This run uses the ASAP7 PDK with modified .lib files. The gates' delay, capacitance and power values were changed, so the results differ from those of the original ASAP7. The other PDK files (.lef, .gds, wire RC) are unchanged.

**src/rtl/pipe_skid_reg_pkg.sv**
```systemverilog
// pipe_skid_reg_pkg
//   Shared definitions for every pipeline-stage register instance:
//   default payload width, NOP/BUBBLE encoding, the occupancy state
//   encoding and small helpers that derive handshake flags from occupancy.
package pipe_skid_reg_pkg;

  localparam int unsigned DEF_WIDTH = 32;
  localparam logic [DEF_WIDTH-1:0] DEF_BUBBLE = {DEF_WIDTH{1'b0}};

  // Occupancy doubles as the control state; 2'b11 is never entered.
  typedef enum logic [1:0] {
    OCC_EMPTY = 2'd0,
    OCC_ONE   = 2'd1,
    OCC_FULL  = 2'd2
  } occ_e;

  // The stage can take a new payload unless both entries are held.
  function automatic logic can_accept(input occ_e occ);
    return (occ != OCC_FULL);
  endfunction

  // A head entry exists whenever the stage is not empty.
  function automatic logic has_head(input occ_e occ);
    return (occ != OCC_EMPTY);
  endfunction

endpackage

```
**src/rtl/pipe_skid_reg_if.sv**
```systemverilog
// pipe_skid_reg_if
//   Handshake bundle between two pipeline stages.
//   In_Valid/In_Ready/In_Data : upstream -> stage
//   Out_Valid/Out_Ready/Out_Data : stage -> downstream
//   Occupancy : number of entries held by the stage (0..2)
//   slave  : view of the stage register itself
//   master : view of the environment (upstream producer + downstream consumer)
interface pipe_skid_reg_if
  import pipe_skid_reg_pkg::*;
#(
  parameter int unsigned WIDTH = DEF_WIDTH
) ();

  logic             In_Valid;
  logic             In_Ready;
  logic [WIDTH-1:0] In_Data;
  logic             Out_Valid;
  logic             Out_Ready;
  logic [WIDTH-1:0] Out_Data;
  logic [1:0]       Occupancy;

  modport slave (
    input  In_Valid, In_Data, Out_Ready,
    output In_Ready, Out_Valid, Out_Data, Occupancy
  );

  modport master (
    output In_Valid, In_Data, Out_Ready,
    input  In_Ready, Out_Valid, Out_Data, Occupancy
  );

endinterface

```
**src/rtl/pipe_skid_reg_reg_en.sv**
```systemverilog
// pipe_reg_en
//   Generic WIDTH-bit register with synchronous active-high reset to RST_VAL
//   and a load enable; holds its value whenever en is low.
//   clk   : rising-edge clock
//   rst   : synchronous reset, active-high
//   en    : load d on the next edge
//   d / q : data in / registered data out
module pipe_reg_en #(
  parameter int unsigned       WIDTH   = 32,
  parameter logic [WIDTH-1:0]  RST_VAL = {WIDTH{1'b0}}
) (
  input  logic             clk,
  input  logic             rst,
  input  logic             en,
  input  logic [WIDTH-1:0] d,
  output logic [WIDTH-1:0] q
);

  logic [WIDTH-1:0] data_q;

  // Storage flop: reset wins, otherwise load only when enabled.
  always_ff @(posedge clk) begin
    if (rst) begin
      data_q <= RST_VAL;
    end else if (en) begin
      data_q <= d;
    end else begin
      data_q <= data_q;
    end
  end

  assign q = data_q;

endmodule

```
**src/rtl/pipe_skid_reg.sv**
```systemverilog
// pipe_skid_reg
//   Pipeline-stage register with valid/ready handshake and a 2-entry skid
//   buffer so In_Ready is a flop with no path from Out_Ready.
//   Clk   : rising-edge clock
//   Rst   : synchronous reset, active-high, highest priority
//   Flush : drop all held entries; the payload offered this cycle is discarded
//   bus   : handshake bundle (slave view): In_Valid/In_Ready/In_Data,
//           Out_Valid/Out_Ready/Out_Data, Occupancy
//   Out_Data shows BUBBLE whenever Out_Valid is low.
module pipe_skid_reg
  import pipe_skid_reg_pkg::*;
#(
  parameter int unsigned      WIDTH  = DEF_WIDTH,
  parameter logic [WIDTH-1:0] BUBBLE = {WIDTH{1'b0}}
) (
  input logic            Clk,
  input logic            Rst,
  input logic            Flush,
  pipe_skid_reg_if.slave bus
);

  occ_e             occ_q, occ_d;
  logic             in_ready_q, in_ready_d;
  logic             out_valid_q, out_valid_d;
  logic             main_en, skid_en;
  logic [WIDTH-1:0] main_d;
  logic [WIDTH-1:0] main_q, skid_q;
  logic             accept, pop;

  assign accept = bus.In_Valid & in_ready_q;
  assign pop    = out_valid_q & bus.Out_Ready;

  // Head entry: loaded from input or shifted up from skid.
  pipe_reg_en #(.WIDTH(WIDTH), .RST_VAL(BUBBLE)) u_main (
    .clk (Clk),
    .rst (Rst),
    .en  (main_en),
    .d   (main_d),
    .q   (main_q)
  );

  // Skid entry: only ever loaded directly from the input.
  pipe_reg_en #(.WIDTH(WIDTH), .RST_VAL(BUBBLE)) u_skid (
    .clk (Clk),
    .rst (Rst),
    .en  (skid_en),
    .d   (bus.In_Data),
    .q   (skid_q)
  );

  // Control state register: occupancy plus the registered handshake flags.
  always_ff @(posedge Clk) begin
    if (Rst) begin
      occ_q       <= OCC_EMPTY;
      in_ready_q  <= 1'b1;
      out_valid_q <= 1'b0;
    end else begin
      occ_q       <= occ_d;
      in_ready_q  <= in_ready_d;
      out_valid_q <= out_valid_d;
    end
  end

  // Next-state logic: occupancy transitions and data-register enables.
  always_comb begin
    occ_d   = occ_q;
    main_en = 1'b0;
    skid_en = 1'b0;
    main_d  = bus.In_Data;
    if (Flush) begin
      // Squash leaves data regs untouched; Out_Data is masked to BUBBLE.
      occ_d = OCC_EMPTY;
    end else begin
      case (occ_q)
        OCC_EMPTY: begin
          if (accept) begin
            main_en = 1'b1;
            occ_d   = OCC_ONE;
          end else begin
            occ_d = OCC_EMPTY;
          end
        end
        OCC_ONE: begin
          if (accept && pop) begin
            main_en = 1'b1;
            occ_d   = OCC_ONE;
          end else if (accept) begin
            // Head is stalled; the newer payload waits behind it.
            skid_en = 1'b1;
            occ_d   = OCC_FULL;
          end else if (pop) begin
            occ_d = OCC_EMPTY;
          end else begin
            occ_d = OCC_ONE;
          end
        end
        OCC_FULL: begin
          // In_Ready is low here, so only a pop can happen.
          if (pop) begin
            main_d  = skid_q;
            main_en = 1'b1;
            occ_d   = OCC_ONE;
          end else begin
            occ_d = OCC_FULL;
          end
        end
        default: begin
          // Illegal 2'b11 recovers to empty.
          occ_d = OCC_EMPTY;
        end
      endcase
    end
    in_ready_d  = can_accept(occ_d);
    out_valid_d = has_head(occ_d);
  end

  // Outputs: all driven from flops; the head is masked to BUBBLE when invalid.
  always_comb begin
    bus.In_Ready  = in_ready_q;
    bus.Out_Valid = out_valid_q;
    bus.Occupancy = occ_q;
    if (out_valid_q) begin
      bus.Out_Data = main_q;
    end else begin
      bus.Out_Data = BUBBLE;
    end
  end

endmodule

```
**src/flat_wrapper.sv**
```systemverilog
// flat-port wrapper written by rule: the top's interface ports become plain ports
module pipe_skid_reg_flat import pipe_skid_reg_pkg::*;
#(
  parameter int unsigned      WIDTH  = DEF_WIDTH,
  parameter logic [WIDTH-1:0] BUBBLE = {WIDTH{1'b0}}
)
  (Clk, Rst, Flush, bus_In_Valid, bus_In_Data, bus_Out_Ready, bus_In_Ready, bus_Out_Valid, bus_Out_Data, bus_Occupancy);
  pipe_skid_reg_if #(.WIDTH(WIDTH)) bus_i ();
  input logic Clk;
  input logic Rst;
  input logic Flush;
  input wire logic [$bits(bus_i.In_Valid)-1:0] bus_In_Valid;
  input wire logic [$bits(bus_i.In_Data)-1:0] bus_In_Data;
  input wire logic [$bits(bus_i.Out_Ready)-1:0] bus_Out_Ready;
  output wire logic [$bits(bus_i.In_Ready)-1:0] bus_In_Ready;
  output wire logic [$bits(bus_i.Out_Valid)-1:0] bus_Out_Valid;
  output wire logic [$bits(bus_i.Out_Data)-1:0] bus_Out_Data;
  output wire logic [$bits(bus_i.Occupancy)-1:0] bus_Occupancy;
  assign bus_i.In_Valid = bus_In_Valid;
  assign bus_i.In_Data = bus_In_Data;
  assign bus_i.Out_Ready = bus_Out_Ready;
  assign bus_In_Ready = bus_i.In_Ready;
  assign bus_Out_Valid = bus_i.Out_Valid;
  assign bus_Out_Data = bus_i.Out_Data;
  assign bus_Occupancy = bus_i.Occupancy;
  pipe_skid_reg #(.WIDTH(WIDTH), .BUBBLE(BUBBLE)) u_core (.Clk(Clk), .Rst(Rst), .Flush(Flush), .bus(bus_i));
endmodule
```
**config.mk**
```make
export PLATFORM = asap7
export DESIGN_NAME = pipe_skid_reg_flat
export DESIGN_NICKNAME = d
export VERILOG_FILES = /design/src/rtl/pipe_skid_reg_pkg.sv /design/src/rtl/pipe_skid_reg_if.sv /design/src/rtl/pipe_skid_reg_reg_en.sv /design/src/rtl/pipe_skid_reg.sv /design/src/flat_wrapper.sv
export SDC_FILE = /design/constraint.sdc
export NUM_CORES = 1
export LEC_CHECK = 0
export BC_NLDM_LIB_FILES = /design/modified/asap7sc7p5t_AO_RVT_FF_nldm_211120.lib /design/modified/asap7sc7p5t_INVBUF_RVT_FF_nldm_220122.lib /design/modified/asap7sc7p5t_OA_RVT_FF_nldm_211120.lib /design/modified/asap7sc7p5t_SIMPLE_RVT_FF_nldm_211120.lib /design/modified/asap7sc7p5t_SEQ_RVT_FF_nldm_220123.lib
export BUFFER_PORTS_ARGS = -buffer_cell BUFx3_ASAP7_75t_R
export CAP_MARGIN = 20
export CORE_UTILIZATION = 35
export CORNER = BC
export CTS_CLUSTER_SIZE = 28
export DETAILED_ROUTE_END_ITERATION = 8
export PLACE_DENSITY = 0.67
export REMOVE_ABC_BUFFERS = 1
export SYNTH_ARGS = -nofsm -noshare
export SYNTH_HDL_FRONTEND = slang
export SYNTH_SLANG_ARGS = --single-unit
```
**constraint.sdc**
```tcl
# times in ps, capacitances in fF
create_clock -name Clk -period 290 [get_ports Clk]
set_input_delay 43.5 -clock Clk [delete_from_list [all_inputs] [get_ports Clk]]
set_output_delay 43.5 -clock Clk [all_outputs]
set_load 2 [all_outputs]
```
**asap7_excerpts/config.mk**
```make
# From asap7/config.mk (excerpt)
# A value set with ?= is a default, which the design's own settings replace.
export DONT_USE_CELLS          = *x1p*_ASAP7* *xp*_ASAP7*
export DONT_USE_CELLS          += SDF* ICG*
export PLACE_DENSITY ?= 0.60
export MIN_ROUTING_LAYER       ?= M2
export MIN_CLK_ROUTING_LAYER   ?= M4
export MAX_ROUTING_LAYER       ?= M7
```
**asap7_excerpts/tech.lef**
```lef
# From asap7/lef/asap7_tech_1x_201209.lef (excerpt)
LAYER M1
  TYPE ROUTING ;
  DIRECTION VERTICAL ;
  PITCH 0.036 ;
  WIDTH 0.018 ;
END M1
LAYER M2
  TYPE ROUTING ;
  DIRECTION HORIZONTAL ;
  WIDTH 0.018 ;
  PITCH 0.045 0.036 ;
END M2
LAYER M3
  TYPE ROUTING ;
  DIRECTION VERTICAL ;
  PITCH 0.036 ;
  WIDTH 0.018 ;
END M3
LAYER M4
  TYPE ROUTING ;
  DIRECTION HORIZONTAL ;
  PITCH 0.048 ;
  WIDTH 0.024 ;
END M4
LAYER M5
  TYPE ROUTING ;
  DIRECTION VERTICAL ;
  PITCH 0.048 ;
  WIDTH 0.024 ;
END M5
LAYER M6
  TYPE ROUTING ;
  DIRECTION HORIZONTAL ;
  PITCH 0.064 ;
  WIDTH 0.032 ;
END M6
LAYER M7
  TYPE ROUTING ;
  DIRECTION VERTICAL ;
  PITCH 0.064 ;
  WIDTH 0.032 ;
  TYPE ROUTING ;
  DIRECTION VERTICAL ;
END M7
# From asap7/lef/asap7sc7p5t_28_R_1x_220121a.lef (excerpt)
SITE asap7sc7p5t
  CLASS CORE ;
  SIZE 0.054 BY 0.270 ;
END asap7sc7p5t
```
**asap7_excerpts/setRC.tcl**
```tcl
# From asap7/setRC.tcl (excerpt)
# Resistance in kohm and capacitance in fF, per um of wire. Final timing uses extracted values instead.
set_layer_rc -layer M2 -resistance 4.62311E-02 -capacitance 1.84542E-01
set_layer_rc -layer M3 -resistance 3.63251E-02 -capacitance 1.53955E-01
set_layer_rc -layer M4 -resistance 2.03083E-02 -capacitance 1.89434E-01
set_layer_rc -layer M5 -resistance 1.93005E-02 -capacitance 1.71593E-01
set_layer_rc -layer M6 -resistance 1.18619E-02 -capacitance 1.76146E-01
set_layer_rc -layer M7 -resistance 1.25311E-02 -capacitance 1.47030E-01
set_wire_rc -signal -resistance 3.23151E-02 -capacitance 1.73323E-01
set_wire_rc -clock -resistance 5.13971E-02 -capacitance 1.44549E-01
```
**asap7_excerpts/modified/cells.lib**
```liberty
/* modified .lib (not the original values) */
/* Excerpt of the modified library that the flow read. It holds, for a selection of cell families,
   the type with the most instances after synthesis of run 1. Some cells of the worst setup path
   after layout of run 1 are included. Delay tables are given for some arcs of that path, cut to the
   rows and columns near its slews and loads. Further tables are examples, with their first few
   index points only. Units and nominal conditions, the same in each file, are given once.
   Everything else is left out. */
/* /design/modified/asap7sc7p5t_AO_RVT_FF_nldm_211120.lib (modified) */
library (asap7sc7p5t_AO_RVT_FF_nldm_211120) {
  delay_model : table_lookup;
  capacitive_load_unit (1,ff);
  leakage_power_unit : "1pW";
  time_unit : "1ps";
  voltage_unit : "1V";
  nom_voltage : 0.77;
  lu_table_template (delay_template_7x7_x1) {
    variable_1 : input_net_transition;
    variable_2 : total_output_net_capacitance;
  }
  cell (AO21x1_ASAP7_75t_R) {
    area : 0.08748;
    leakage_power () {
      value : 75.4539;
    }
    pin (Y) {
      direction : output;
      function : "(A1 * A2) + (B)";
      timing () {
        related_pin : "A1";
        timing_sense : positive_unate;
        timing_type : combinational;
        cell_rise (delay_template_7x7_x1) {
          index_1 ("5, 10");
          index_2 ("0.72, 1.44, 2.88");
          values ( \
            "13.0438, 15.4501, 19.7602", \
            "13.9726, 16.3828, 20.6872" \
          );
        }
      }
    }
    pin (A1) {
      direction : input;
      capacitance : 0.719209;
      rise_capacitance : 0.719209;
      fall_capacitance : 0.709453;
    }
    pin (A2) {
      direction : input;
      capacitance : 0.735641;
      rise_capacitance : 0.735641;
      fall_capacitance : 0.735441;
    }
    pin (B) {
      direction : input;
      capacitance : 0.735977;
      rise_capacitance : 0.727109;
      fall_capacitance : 0.735977;
    }
  }
}
/* /design/modified/asap7sc7p5t_INVBUF_RVT_FF_nldm_220122.lib (modified) */
library (asap7sc7p5t_INVBUF_RVT_FF_nldm_211120) {
  lu_table_template (delay_template_7x7_x1) {
    variable_1 : input_net_transition;
    variable_2 : total_output_net_capacitance;
  }
  cell (BUFx12f_ASAP7_75t_R) {
    area : 0.26244;
    pin (Y) {
      direction : output;
      function : "A";
      timing () {
        related_pin : "A";
        timing_sense : positive_unate;
        timing_type : combinational;
        cell_fall (delay_template_7x7_x1) {
          index_1 ("40, 80");
          index_2 ("23.04, 46.08, 92.16");
          values ( \
            "40.2374, 48.376, 63.6046", \
            "50.1232, 58.5066, 73.8188" \
          );
        }
      }
    }
    pin (A) {
      direction : input;
      capacitance : 2.99201;
      rise_capacitance : 2.99201;
      fall_capacitance : 2.98645;
    }
  }
  cell (BUFx2_ASAP7_75t_R) {
    area : 0.0729;
    leakage_power () {
      value : 101.765;
    }
    pin (Y) {
      direction : output;
      function : "A";
    }
    pin (A) {
      direction : input;
      capacitance : 0.663598;
      rise_capacitance : 0.663598;
      fall_capacitance : 0.663212;
    }
  }
  cell (BUFx3_ASAP7_75t_R) {
    area : 0.08748;
    pin (Y) {
      direction : output;
      function : "A";
      timing () {
        related_pin : "A";
        timing_sense : positive_unate;
        timing_type : combinational;
        cell_rise (delay_template_7x7_x1) {
          index_1 ("5, 10, 20");
          index_2 ("1.44, 2.88, 5.76");
          values ( \
            "17.8626, 20.4369, 24.8995", \
            "20.2168, 22.7575, 27.2032", \
            "24.3713, 26.9423, 31.4074" \
          );
        }
      }
    }
    pin (A) {
      direction : input;
      capacitance : 0.79754;
      rise_capacitance : 0.797371;
      fall_capacitance : 0.79754;
    }
  }
  cell (INVx1_ASAP7_75t_R) {
    area : 0.04374;
    leakage_power () {
      value : 32.29;
    }
    pin (Y) {
      direction : output;
      function : "!A";
      timing () {
        related_pin : "A";
        timing_sense : negative_unate;
        timing_type : combinational;
        cell_rise (delay_template_7x7_x1) {
          index_1 ("5, 10, 20");
          index_2 ("0.72, 1.44");
          values ( \
            "4.47881, 6.18182", \
            "5.75337, 7.632", \
            "7.55712, 10.0525" \
          );
        }
      }
    }
    pin (A) {
      direction : input;
      capacitance : 0.806785;
      rise_capacitance : 0.80674;
      fall_capacitance : 0.806785;
    }
  }
}
/* /design/modified/asap7sc7p5t_OA_RVT_FF_nldm_211120.lib (modified) */
library (asap7sc7p5t_OA_RVT_FF_nldm_211120) {
  lu_table_template (delay_template_7x7_x1) {
    variable_1 : input_net_transition;
    variable_2 : total_output_net_capacitance;
  }
  cell (OA211x2_ASAP7_75t_R) {
    area : 0.11664;
    leakage_power () {
      value : 96.6856;
    }
    pin (Y) {
      direction : output;
      function : "(A1 * B * C) + (A2 * B * C)";
      timing () {
        related_pin : "A1";
        timing_sense : positive_unate;
        timing_type : combinational;
        cell_rise (delay_template_7x7_x1) {
          index_1 ("5, 10, 20");
          index_2 ("1.44, 2.88");
          values ( \
            "17.0359, 19.5743", \
            "18.2853, 20.7394", \
            "20.6906, 23.2044" \
          );
        }
      }
    }
    pin (A1) {
      direction : input;
      capacitance : 0.665634;
      rise_capacitance : 0.660066;
      fall_capacitance : 0.665634;
    }
    pin (A2) {
      direction : input;
      capacitance : 0.701615;
      rise_capacitance : 0.701182;
      fall_capacitance : 0.701615;
    }
    pin (B) {
      direction : input;
      capacitance : 0.537531;
      rise_capacitance : 0.537531;
      fall_capacitance : 0.529258;
    }
    pin (C) {
      direction : input;
      capacitance : 0.550131;
      rise_capacitance : 0.550131;
      fall_capacitance : 0.540145;
    }
  }
}
/* /design/modified/asap7sc7p5t_SIMPLE_RVT_FF_nldm_211120.lib (modified) */
library (asap7sc7p5t_SIMPLE_RVT_FF_nldm_250407) {
  lu_table_template (delay_template_7x7) {
    variable_1 : input_net_transition;
    variable_2 : total_output_net_capacitance;
  }
  power_lut_template (power_template_7x7) {
    variable_1 : input_transition_time;
    variable_2 : total_output_net_capacitance;
  }
  cell (AND5x1_ASAP7_75t_R) {
    area : 0.11664;
    cell_leakage_power : 42.6723;
    leakage_power () {
      value : 42.6723;
    }
    pin (Y) {
      direction : output;
      function : "(A * B * C * D * E)";
      timing () {
        related_pin : "A";
        timing_sense : positive_unate;
        timing_type : combinational;
        cell_rise (delay_template_7x7) {
          index_1 ("5, 10");
          index_2 ("5.76, 11.52, 23.04");
          values ( \
            "34.0465, 48.0675, 74.8853", \
            "35.06, 49.0711, 75.9014" \
          );
        }
      }
    }
    pin (A) {
      direction : input;
      capacitance : 0.786436;
      rise_capacitance : 0.78384;
      fall_capacitance : 0.786436;
    }
    pin (B) {
      direction : input;
      capacitance : 0.724244;
      rise_capacitance : 0.724244;
      fall_capacitance : 0.710162;
    }
    pin (C) {
      direction : input;
      capacitance : 0.72228;
      rise_capacitance : 0.72228;
      fall_capacitance : 0.706943;
    }
    pin (D) {
      direction : input;
      capacitance : 0.721833;
      rise_capacitance : 0.721833;
      fall_capacitance : 0.705654;
    }
    pin (E) {
      direction : input;
      capacitance : 0.778963;
      rise_capacitance : 0.778963;
      fall_capacitance : 0.761577;
    }
  }
  cell (NAND2x1_ASAP7_75t_R) {
    area : 0.08748;
    cell_leakage_power : 59.1485;
    leakage_power () {
      value : 59.1485;
    }
    pin (Y) {
      direction : output;
      function : "(!A) + (!B)";
      timing () {
        related_pin : "A";
        timing_sense : negative_unate;
        timing_type : combinational;
        cell_rise (delay_template_7x7) {
          index_1 ("5, 10");
          index_2 ("0.72, 1.44, 2.88");
          values ( \
            "6.51415, 8.19605, 11.4654", \
            "7.89094, 9.58289, 12.8745" \
          );
        }
      }
      internal_power () {
        related_pin : "B";
        rise_power (power_template_7x7) {
          index_1 ("5, 10");
          index_2 ("0.72, 1.44");
          values ( \
            "0.33928, 0.370942", \
            "0.309443, 0.336914" \
          );
        }
      }
    }
    pin (A) {
      direction : input;
      capacitance : 1.35951;
      rise_capacitance : 1.35951;
      fall_capacitance : 1.31709;
    }
    pin (B) {
      direction : input;
      capacitance : 1.36149;
      rise_capacitance : 1.35946;
      fall_capacitance : 1.36149;
    }
  }
  cell (NOR2x1_ASAP7_75t_R) {
    area : 0.08748;
    cell_leakage_power : 49.084;
    leakage_power () {
      value : 49.084;
    }
    pin (Y) {
      direction : output;
      function : "(!A * !B)";
      timing () {
        related_pin : "A";
        timing_sense : negative_unate;
        timing_type : combinational;
        cell_rise (delay_template_7x7) {
          index_1 ("20, 40, 80");
          index_2 ("0.72, 1.44");
          values ( \
            "9.29849, 11.5558", \
            "11.3479, 14.1253", \
            "13.7324, 17.4474" \
          );
        }
      }
      internal_power () {
        related_pin : "B";
        rise_power (power_template_7x7) {
          index_1 ("5, 10");
          index_2 ("0.72, 1.44, 2.88");
          values ( \
            "0.728471, 0.745306, 0.758846", \
            "0.709754, 0.723715, 0.742114" \
          );
        }
      }
    }
    pin (A) {
      direction : input;
      capacitance : 1.19838;
      rise_capacitance : 1.15803;
      fall_capacitance : 1.19838;
    }
    pin (B) {
      direction : input;
      capacitance : 1.21461;
      rise_capacitance : 1.21461;
      fall_capacitance : 1.21245;
    }
  }
  cell (OR2x2_ASAP7_75t_R) {
    area : 0.08748;
    cell_leakage_power : 111.071;
    leakage_power () {
      value : 111.071;
    }
    pin (Y) {
      direction : output;
      function : "(A) + (B)";
      timing () {
        related_pin : "A";
        timing_sense : positive_unate;
        timing_type : combinational;
        cell_rise (delay_template_7x7) {
          index_1 ("5, 10, 20");
          index_2 ("1.44, 2.88, 5.76");
          values ( \
            "18.5688, 21.6307, 27.0284", \
            "20.5977, 23.6517, 29.0594", \
            "24.4217, 27.4755, 32.8689" \
          );
        }
      }
    }
    pin (A) {
      direction : input;
      capacitance : 0.591343;
      rise_capacitance : 0.578356;
      fall_capacitance : 0.591343;
    }
    pin (B) {
      direction : input;
      capacitance : 0.589203;
      rise_capacitance : 0.589203;
      fall_capacitance : 0.588615;
    }
  }
}
/* /design/modified/asap7sc7p5t_SEQ_RVT_FF_nldm_220123.lib (modified) */
library (asap7sc7p5t_SEQ_RVT_FF_nldm_220123) {
  lu_table_template (delay_template_7x7) {
    variable_1 : input_net_transition;
    variable_2 : total_output_net_capacitance;
  }
  power_lut_template (passive_power_template_7x1) {
    variable_1 : input_transition_time;
  }
  cell (DFFHQNx1_ASAP7_75t_R) {
    area : 0.2916;
    leakage_power () {
      value : 207.963;
    }
    pin (QN) {
      direction : output;
      function : "IQN";
    }
    pin (CLK) {
      direction : input;
      capacitance : 0.563771;
      rise_capacitance : 0.558845;
      fall_capacitance : 0.563771;
      internal_power () {
        when : "(!D * !QN)";
        fall_power (passive_power_template_7x1) {
          index_1 ("5, 10, 20");
          values ( \
            "1.00002, 0.991943, 0.984759" \
          );
        }
      }
    }
    pin (D) {
      direction : input;
      capacitance : 0.671058;
      rise_capacitance : 0.671058;
      fall_capacitance : 0.668796;
    }
    ff (IQN,IQNN) {
      clocked_on : "CLK";
      next_state : "!D";
    }
  }
  cell (DFFHQNx2_ASAP7_75t_R) {
    area : 0.30618;
    pin (QN) {
      direction : output;
      function : "IQN";
      timing () {
        related_pin : "CLK";
        timing_sense : non_unate;
        timing_type : rising_edge;
        cell_fall (delay_template_7x7) {
          index_1 ("10, 20, 40");
          index_2 ("2.88, 5.76, 11.52, 23.04");
          values ( \
            "69.6721, 79.6536, 94.6331, 118.834", \
            "73.8543, 83.8348, 98.8152, 123.017", \
            "79.9007, 89.8751, 104.853, 129.06" \
          );
        }
      }
    }
    pin (CLK) {
      direction : input;
      capacitance : 0.563716;
      rise_capacitance : 0.558808;
      fall_capacitance : 0.563716;
    }
    pin (D) {
      direction : input;
      capacitance : 0.671277;
      rise_capacitance : 0.671277;
      fall_capacitance : 0.668987;
    }
    ff (IQN,IQNN) {
      clocked_on : "CLK";
      next_state : "!D";
    }
  }
}
```
The following results are with the modified .lib, not the original.
Use of the excerpt's cells after synthesis of run 1
Cells by type: DFFHQNx1 (number 68, area of all instances 19.829 µm²); NAND2x1 (number 66, area of all instances 5.774 µm²); NOR2x1 (number 64, area of all instances 5.599 µm²); AND5x1 (number 33, area of all instances 3.849 µm²); AO21x1 (number 33, area of all instances 2.887 µm²); OR2x2 (number 33, area of all instances 2.887 µm²); OA211x2 (number 32, area of all instances 3.732 µm²); BUFx2 (number 30, area of all instances 2.187 µm²); INVx1 (number 6, area of all instances 0.262 µm²); BUFx12f (number 1, area of all instances 0.262 µm²); BUFx3 (number 1, area of all instances 0.087 µm²); types not in the excerpt (9) (number 17, area of all instances 1.910 µm²); total (number 384, area of all instances 49.266 µm²).

Slew, load and delay along the final worst setup path of run 1
Loads are pin plus wire capacitance. Wire resistance can move a delay away from a plain table lookup.

Kind: register to output. Clock arrival at the launching flip-flop: 74.4 ps.

Arc by arc: DFFHQNx2 (pins CLK -> QN, edges rise -> fall, wire delay to the input 0.0 ps, slew at the input 26.6 ps, fanout 3, load 8.51 fF, cell delay 92.6 ps); BUFx12f (pins A -> Y, edges fall -> fall, wire delay to the input 0.6 ps, slew at the input 56.6 ps, fanout 16, load 24.01 fF, cell delay 43.3 ps); NOR2x1 (pins A -> Y, edges fall -> rise, wire delay to the input 3.8 ps, slew at the input 29.5 ps, fanout 1, load 0.91 fF, cell delay 10.9 ps); BUFx3 (pins A -> Y, edges rise -> rise, wire delay to the input 0.1 ps, slew at the input 14.6 ps, fanout 1, load 2.14 fF, cell delay 23.3 ps).

Data arrival time: 249.3 ps. Data required time: 246.5 ps. Slack: -2.8 ps.

The following results are with the modified .lib, not the original.
==> flow_summary.toml, run 1 <==
[power]
seq_power_share = 0.593
pwr-share-comb = 0.140
cell_internal_pwr_mw = 0.669
p_leak_nw = 46.1
power.clock.fraction = 0.267
power_density_nw_per_um2 = 14400
max-vdd-ir-drop_v = 0.00372
p_sw_mw = 0.214
p_sw_frac = 0.242

[hold_path]
min_delay_path_depth = 3
worst_hold_path_type = "input port to flip-flop"
hold_path_startpoint = "Rst"
worst_hold_path.endpoint = "u_core.u_main.q[27]"

[job]
max_cap_violations = 0

[global_route]
via_count_of_the_first_global_routing_pass = 3488
gr-total-overflow = 0
grt_max_degree = 65
grt_first_pass_wirelength_mm = 1.60
global_route.usage.total = 0.0638

[logic_synthesis]
synth_adder_area_share = 0
syn-instance-count = 384
synth.top_cells.by_area = "DFFHQNx1_ASAP7_75t_R 40%, NAND2x1_ASAP7_75t_R 12%, NOR2x1_ASAP7_75t_R 11%"
synth_top_flop_cell = "DFFHQNx1_ASAP7_75t_R"
synth_comb_area_leader = "simple AND/OR/NAND/NOR gates"
synth.distinct_cells = 20
synth_xor_xnor_area_share = 0
synth-warning-count = 1
synth_largest_type_area_fraction = 0.402
async_set_reset_flop_share_out_of_synthesis = 0
mappedNetlistArea_um2 = 49.3
synthSimpleGateAreaFrac = 0.382
synth_compound_area_frac = 0.144
post_synth.cell_area_avg_um2 = 0.128
synth-seq-area-share = 0.402
ys_seq_elements = 68
synth.largest_area_cell = "DFFHQNx1_ASAP7_75t_R"

[layout]
finalCoreUtilization = 0.447
areaGrowthSynthToFinish_pct = 24.6
diodes = 0
drive_above_1_share = 0.437
finish.instance_area_um2 = 61.4
count_of_nets_after_finishing = 519

[outcome]
status = "finished, violations left"
violations = "negative setup slack"

[setup_path]
worst_r2r_startpoint = "u_core.bus.Out_Valid"
crit_fanout = 16
crit_path_buffers_inverters = 2
timing.critical_path.max_delay_family = "flip-flops"
worst-setup-path-type = "flip-flop to output pin"
reg2reg_to = "u_core.u_skid.q[9]"
setup.worst_path.end_class = "output pin"
critical_path_required_time_ps = 247
crit_chain = "BUFx12f, NOR2x1, BUFx3"
critical_path_arrival_ps = 249
worst_path_max_delay_cell = "DFFHQNx2_ASAP7_75t_R"
r2r_setup_slack_ps = 11
start_kind = "flip-flop"
worstRegToRegCells = 6
critical-path-max-stage-delay_ps = 93

[drt]
drt_wl_total_mm = 1.04
drtAntennaViolNets = 0
vias = 3772
drt_iter0_markers = 64
route.detailed.wl_per_inst_um = 1.81
drt_pre_antenna_iters = 3
viasPerCell = 6.58
drt_drc_violations_left = 0

[sta]
layout_setup_ws_ps = -2.76
maxClockFrequency_mhz = 3420
final.setup_skew_ps = 4.67
worst_pin_slew_ps = 100
timing.slew.headroom = 0.686
finalCriticalPeriod_ps = 293
final_min_period_over_clock_period = 1.01
rsz0062_at_grt = "true"
report.final.hold_viol_count = 0
drv_slew = 0
setup_tns_ps = -46.0
setup_viol = 30

[floorplanning]
area_of_the_die_um2 = 192
fp-row-count = 43
initial_utilization = 0.359
dieHeight_um = 13.9
boundaryPins = 73
die_width_um = 13.9
core_area_um2 = 137

[placement]
finalWeightedCongestion = 0.518
buffer_ports.inserted = 72
detailedPlacementHpwl_um = 671
detailed_place.area_um2 = 56.7

[clock_tree]
h-tree-depth = 3
cts_buffer_depth = 2
clk-insertion-delay-late_ps = 76
clock_sinks = 68
setup_fix_bufs_post_cts = 0
root_buffer = "BUFx4_ASAP7_75t_R"
tritoncts = "done"
number_of_clock_buffers_inserted_by_tritoncts = 9
worst_setup_hold_path_clk_slew_ps = 28
[cell type report]
type	count	area, µm²
tap	86	2.51
clock inverter	4	0.277
fill	736	75.9
multi-input combinational	272	26.1
clock buffer	12	1.24
timing repair buffer	124	11.1
inverter	7	0.335
sequential	68	19.8
[placed cells by master, fill, tap and decap left out, drive strengths merged]
master  instances
AND2            4
OR2            33
AO21           33
NAND2          66
AND5           33
AOI21           3
DFFHQN         68
INV            11
AO32            1
NOR2           64
OR4             2
OR5             1
OA211          32
BUF           136
[cells in the mapped netlist (all sizes together) (2+ instances only)]
cell	number
DFFHQN	68
NAND2	66
NOR2	64
BUF	37
AND5	33
AO21	33
OR2	33
OA211	32
INV	7
AND2	4
AOI21	3
OR4	2
[sequential cells by signal (all words and copies together) (netlist names)]
name,count
u_core.u_main.q,32
u_core.bus.In_Ready,1
u_core.bus.Out_Valid,1
u_core.u_skid.q,32
u_core.bus.Occupancy,2
[repair_timing]
action | in CTS | in global routing
pin swaps | 0 | 0
resized for setup | 6 | 3
gates cloned | 0 | 1
hold endpoints to repair | 33 | 4
hold buffers | 33 | 4
endpoints found under the setup margin | 32 | 32
[metal layers]
layer  track usage  up-vias  wire length (µm)
M1               -     1516                 -
M2           0.155     2028               457
M3           0.117      183               467
M4          0.0183       45                72
M5          0.0225        0                41
M6               0        0                 0
M7               0        -                 0
[power groups by stage]
stage          Clock [mW]  Combinational (mW)  Sequential [mW]
6_report            0.236               0.123            0.523
5_1_grt             0.248               0.128            0.525
4_1_cts             0.237               0.121            0.523
3_5_place_dp            0               0.110            0.542
3_3_place_gp            0               0.109            0.542
2_1_floorplan           0              0.0723            0.545
[worst reg2reg max path, stage delays in order, from the launching register on]
cell and delay [ps]:
DFFHQNx2_ASAP7_75t_R 91, INVx3_ASAP7_75t_R 14, AND2x4_ASAP7_75t_R 17, OR5x2_ASAP7_75t_R 59, BUFx3_ASAP7_75t_R 51, NAND2x1_ASAP7_75t_R 20, OA211x2_ASAP7_75t_R 18
[cell families (layout without fill, tap and decap cells)]
group,count (synthesis),in the layout
compound gates,69,69
buf+inv,44,147
simple gates,203,203
flops,68,68
[through the flow]
stage | power, mW | hold WS, ps | cells | setup slack (ps)
4_1_cts | 0.881 | 0.328 | 568 | -2.42
3_3_place_gp | 0.651 | 65.2 | 519 | 31.6
3_5_place_dp | 0.652 | 65.1 | 519 | 29.5
5_1_grt | 0.901 | 0.344 | 573 | -10.9
6_report | 0.882 | 1.77 | 573 | -2.76
2_1_floorplan | 0.618 | 33.9 | 347 | -315
[how the worst max path moves through the flow]
stage	start	end	cells after the start
after floorplan	u_core.bus.Out_Valid	u_core.u_skid.q[0]	4
after global placement	u_core.bus.Out_Valid	u_core.u_skid.q[9]	6
after detailed placement	u_core.bus.Out_Valid	u_core.u_skid.q[9]	6
after CTS	u_core.bus.Out_Valid	bus_Out_Data[15]	3
after global routing	u_core.bus.Out_Valid	bus_Out_Data[15]	3
final	u_core.bus.Out_Valid	bus_Out_Data[7]	3
(Power assumes the default switching activity.)
==> run 2, diff against run 1 <==
- CELL_PAD_IN_SITES_DETAIL_PLACEMENT: default -> 1
- CELL_PAD_IN_SITES_GLOBAL_PLACEMENT: default -> 2
- PLACE_DENSITY: 0.67 -> default
- PLACE_DENSITY_LB_ADDON: default -> 0.1
The following results are with the modified .lib, not the original.
==> run 2 against run 1 <==
Net effect: the run still ends with negative setup slack unresolved; register-to-register slack better by 8 ps; final cell count is 4.4% higher; final area is 3.3% higher; sequential power hardly changed; sequential share of layout area is 1.0 points lower; critical path type unchanged; largest cell class unchanged; largest power group unchanged.
==> flow_summary.toml, run 2 (same netlist as run 1, synthesis figures left out) <==
[drt]
m3RoutedLength_um = 512
drt_drc_violations_left = 0
m2_wirelength_um = 490
drt_wl_total_mm = 1.12
m4RoutedLength_um = 58
drtAntennaViolNets = 0
drt_iter0_markers = 119
route.detailed.wl_per_inst_um = 1.87
viasPerCell = 6.47
vias = 3868
drt_pre_antenna_iters = 2

[setup_path]
crit_fanout = 32
critical_path_required_time_ps = 247
worst-setup-path-type = "flip-flop to output pin"
critical_path_arrival_ps = 258
r2r_setup_slack_ps = 18
setup.worst_path.end_class = "output pin"
start_kind = "flip-flop"

[power]
totalPowerFinal_mw = 0.911
p_leak_nw = 47.5
power_density_nw_per_um2 = 14400
max-vdd-ir-drop_v = 0.00369

[sta]
maxClockFrequency_mhz = 3320
rsz0062_at_grt = "true"
whs_ps = 3.93
final_min_period_over_clock_period = 1.04
layout_setup_ws_ps = -11.2
final.setup_skew_ps = 3.98
setup_viol = 24
timing.slew.headroom = 0.587
report.final.hold_viol_count = 0
setup_tns_ps = -127
finalCriticalPeriod_ps = 301
worst_pin_slew_ps = 132
drv_slew = 0

[clock_tree]
tritoncts = "done"
cts_buffer_depth = 2
clk-insertion-delay-late_ps = 76
worst_setup_hold_path_clk_slew_ps = 24
setup_fix_bufs_post_cts = 0
clock_sinks = 68
number_of_clock_buffers_inserted_by_tritoncts = 9
root_buffer = "BUFx4_ASAP7_75t_R"
h-tree-depth = 3

[layout]
finalCoreUtilization = 0.462
finish.instance_area_um2 = 63.4
diodes = 0
areaGrowthSynthToFinish_pct = 28.7
final_common_cell = "BUFx3_ASAP7_75t_R"
finalNonFillerCells = 598
commonest_non_fill_non_tap_cells_in_the_layout = "78 x BUFx3_ASAP7_75t_R, 67 x DFFHQNx1_ASAP7_75t_R, 66 x NAND2x1_ASAP7_75t_R, 64 x NOR2x1_ASAP7_75t_R, 64 x BUFx2_ASAP7_75t_R"
drive_above_1_share = 0.465
layout.filler_cells = 923
count_of_nets_after_finishing = 545

[floorplanning]
dieHeight_um = 13.9
boundaryPins = 73
fp-row-count = 43
initial_utilization = 0.359
core_area_um2 = 137
area_of_the_die_um2 = 192
die_width_um = 13.9

[global_route]
grt_first_pass_wirelength_mm = 1.77
gr-total-overflow = 0
grt_max_degree = 65
global_route.usage.total = 0.0718
via_count_of_the_first_global_routing_pass = 3726

[job]
max_cap_violations = 0

[placement]
detailedPlacementHpwl_um = 694
detailed_place.area_um2 = 56.9
numPlacedInstances = 520
dp_worst_setup_slack_ps = 28.1
buffer_ports.inserted = 72
finalWeightedCongestion = 0.510

[hold_path]
worst_hold_path_type = "input port to flip-flop"

[outcome]
violations = "negative setup slack"
status = "finished, violations left"
run 2: changes by cell type in the layout (fill, tap and decap cells not counted), sizes merged:
| cell | delta |
|---|---|
| BUF | +28 |
| INV | -3 |
run 2: per-layer routing:
metal / vias up / track usage / share of wire
M1: 1567 / - / -
M2: 2092 / 0.162 / 0.44
M3: 150 / 0.136 / 0.46
M4: 57 / 0.0220 / 0.052
M5: 2 / 0.0336 / 0.049
M6: 0 / 0 / 0
M7: - / 0 / 0
run 2: repair_timing:
item / CTS / global route
hold endpoints to repair: 33 / 11
gates resized for setup: 6 / 0
setup endpoints to repair: 32 / 32
pin swaps: 0 / 0
hold buffers: 52 / 11
run 2: layout make-up:
type | instances | area, µm² | share of cell area
inverters | 7 | 0.335 | 0.00529
clock buffers | 14 | 1.69 | 0.0267
flip-flops and latches | 68 | 19.8 | 0.313
repair buffers | 150 | 12.8 | 0.203
well taps | 86 | 2.51 | 0.0396
clock inverters | 1 | 0.0583 | 0.000920
multi-input cells | 272 | 26.1 | 0.412
run 2: path summary, 6_finish.rpt:
kind	to	depth (start not counted)	from
setup / recovery	bus_Out_Data[30]	3	u_core.bus.Out_Valid
hold reg to reg	u_core.u_main.q[2]	2	u_core.u_main.q[2]
hold / removal	u_core.bus.Occupancy[0]	4	bus_In_Valid
setup reg to reg	u_core.u_skid.q[18]	6	u_core.bus.Out_Valid
run 2: power by group:
part           switching (mW)  total (mW)  leakage, nW  internal [mW]
Sequential             0.0141       0.523         15.4          0.509
Combinational          0.0617       0.129         30.5         0.0675
Clock                   0.131       0.258         1.60          0.127
run 2: worst max-delay path, cell delays in order (launching register included):
cell                  delay (ps)
DFFHQNx2_ASAP7_75t_R          82
BUFx12f_ASAP7_75t_R           42
NOR2x1_ASAP7_75t_R            17
BUFx3_ASAP7_75t_R             26
==> run 3, diff against run 2 <==
- clock period: 290 -> 330 ps (I/O delays scaled with it)
The following results are with the modified .lib, not the original.
==> run 3 against run 2 <==
Net effect: the run now ends clean; clock power down 12%; flip-flop and latch count unchanged; core utilization shrank 1.8 points; first-iteration DRC count fell by 51%; routed wire length decreased by 0.54%; clock-buffer cell count unchanged; clock skew grew 0.15 ps; critical path depth stayed put; final cell count fell by 5.2%; non-clock buffer count shrank 31; largest power group unchanged; critical endpoint unchanged.
==> flow_summary.toml, run 3 (same netlist as run 1, synthesis figures left out) <==
[outcome]
status = "completed"

[drt]
m3RoutedLength_um = 520
drt_wl_total_mm = 1.11
viasPerCell = 6.56
drt_drc_violations_left = 0
drt_iter0_markers = 58
drt_pre_antenna_iters = 3
route.detailed.wl_per_inst_um = 1.96
vias = 3720
m4RoutedLength_um = 62
m2_wirelength_um = 476
drtAntennaViolNets = 0

[clock_tree]
tritoncts = "done"
worst_setup_hold_path_clk_slew_ps = 26
cts_buffer_depth = 2
number_of_clock_buffers_inserted_by_tritoncts = 9
h-tree-depth = 3
clk-insertion-delay-late_ps = 77
setup_fix_bufs_post_cts = 0
clock_sinks = 68
root_buffer = "BUFx4_ASAP7_75t_R"

[layout]
commonest_non_fill_non_tap_cells_in_the_layout = "79 x BUFx3_ASAP7_75t_R, 67 x DFFHQNx1_ASAP7_75t_R, 66 x NAND2x1_ASAP7_75t_R, 64 x NOR2x1_ASAP7_75t_R, 34 x BUFx2_ASAP7_75t_R"
finalNonFillerCells = 567
finalCoreUtilization = 0.443
diodes = 0
drive_above_1_share = 0.430
final_common_cell = "BUFx3_ASAP7_75t_R"
areaGrowthSynthToFinish_pct = 23.6
count_of_nets_after_finishing = 514

[floorplanning]
initial_utilization = 0.359
fp-row-count = 43
core_area_um2 = 137
dieHeight_um = 13.9
area_of_the_die_um2 = 192
die_width_um = 13.9
boundaryPins = 73

[placement]
dp_worst_setup_slack_ps = 52.6
detailedPlacementHpwl_um = 704
finalWeightedCongestion = 0.502
buffer_ports.inserted = 72
numPlacedInstances = 519

[setup_path]
critical_path_required_time_ps = 281
crit_fanout = 32
timing.critical_path.from = "u_core.bus.Out_Valid"
crit_chain = "BUFx6f, NOR2x1, BUFx3"
setup.worst_path.end_class = "output pin"
worst_r2r_startpoint = "u_core.bus.Occupancy[1]"
critical_path_arrival_ps = 268
reg2reg_to = "u_core.u_main.q[4]"
start_kind = "flip-flop"
critical-path-max-stage-delay_ps = 77
worst_path_max_delay_cell = "DFFHQNx2_ASAP7_75t_R"
worst-setup-path-type = "flip-flop to output pin"
worstRegToRegCells = 6
r2r_setup_slack_ps = 51

[global_route]
gr-total-overflow = 0
grt_use_m2 = 0.158
global_route.peak_usage_layer = "M2"
grt_first_pass_wirelength_mm = 1.80
global_route.usage.total = 0.0732
grt_max_degree = 39
via_count_of_the_first_global_routing_pass = 3724
globalRoutem4Util = 0.0240
grt.m3_usage = 0.144

[power]
max-vdd-ir-drop_v = 0.00366
power_density_nw_per_um2 = 13000
p_leak_nw = 45.3
totalPowerFinal_mw = 0.794

[sta]
layout_setup_ws_ps = 12.8
rsz0062_at_grt = "false"
timing.slew.headroom = 0.437
worst_pin_slew_ps = 180
final_min_period_over_clock_period = 0.961
setup_viol = 0
finalCriticalPeriod_ps = 317
final.setup_skew_ps = 4.13
maxClockFrequency_mhz = 3150
report.final.hold_viol_count = 0
drv_slew = 0

[job]
max_cap_violations = 0

[hold_path]
worst_hold_path.endpoint = "u_core.u_skid.q[12]"
worst_hold_path_type = "input port to flip-flop"
hold_path_startpoint = "bus_In_Data[12]"
min_delay_path_depth = 3
## run 3: cell type report
class	instances	area [µm²]
Inverter	7	0.335
Tap cell	86	2.51
Clock buffer	14	1.69
Timing Repair Buffer	119	10.3
Clock inverter	1	0.0583
Fill cell	894	76.4
Multi-Input combinational cell	272	26.1
Sequential cell	68	19.8
## run 3: critical path, delay by kind of cell, from the launching register on
| family | cells | cell delay [ps] |
|---|---|---|
| DFF | 1 | 77 |
| buffers and inverters | 2 | 81 |
| and+or+nand+nor | 1 | 19 |
## run 3: what timing repair did
item / 4_1_cts / 5_1_grt
resized for setup: 4 / 0
hold buffers: 32 / 1
endpoints found under the setup margin: 32 / 0
endpoints found under the hold margin: 32 / 1
## run 3: how the worst max path moves through the flow
stage / end / slack [ps]
floorplan: u_core.u_skid.q[0] / -275
global placement: u_core.u_main.q[21] / 56
detailed placement: u_core.u_main.q[11] / 53
CTS: bus_Out_Data[30] / 12
global route: bus_Out_Data[30] / 1
finish: bus_Out_Data[30] / 13
## run 3: through the flow
step	hold slack (ps)	TNS [ps]	instance area, µm²
3_3_place_gp	69.0	0	56.7
2_1_floorplan	39.9	-15897	46.1
5_1_grt	0.399	0	60.9
6_report	6.26	0	60.9
3_5_place_dp	69.2	0	56.7
4_1_cts	0.997	0	60.8
## run 3: metal layers
metal / vias to the layer above / share of wire
M7: - / 0
M6: 0 / 0
M5: 2 / 0.046
M4: 53 / 0.056
M3: 149 / 0.47
M2: 2011 / 0.43
M1: 1505 / -
## run 3: power breakdown
group | switching [mW] | total (mW) | leakage [nW] | internal [mW]
logic | 0.0521 | 0.106 | 28.3 | 0.0541
registers | 0.0125 | 0.460 | 15.4 | 0.447
clock network | 0.117 | 0.228 | 1.60 | 0.112
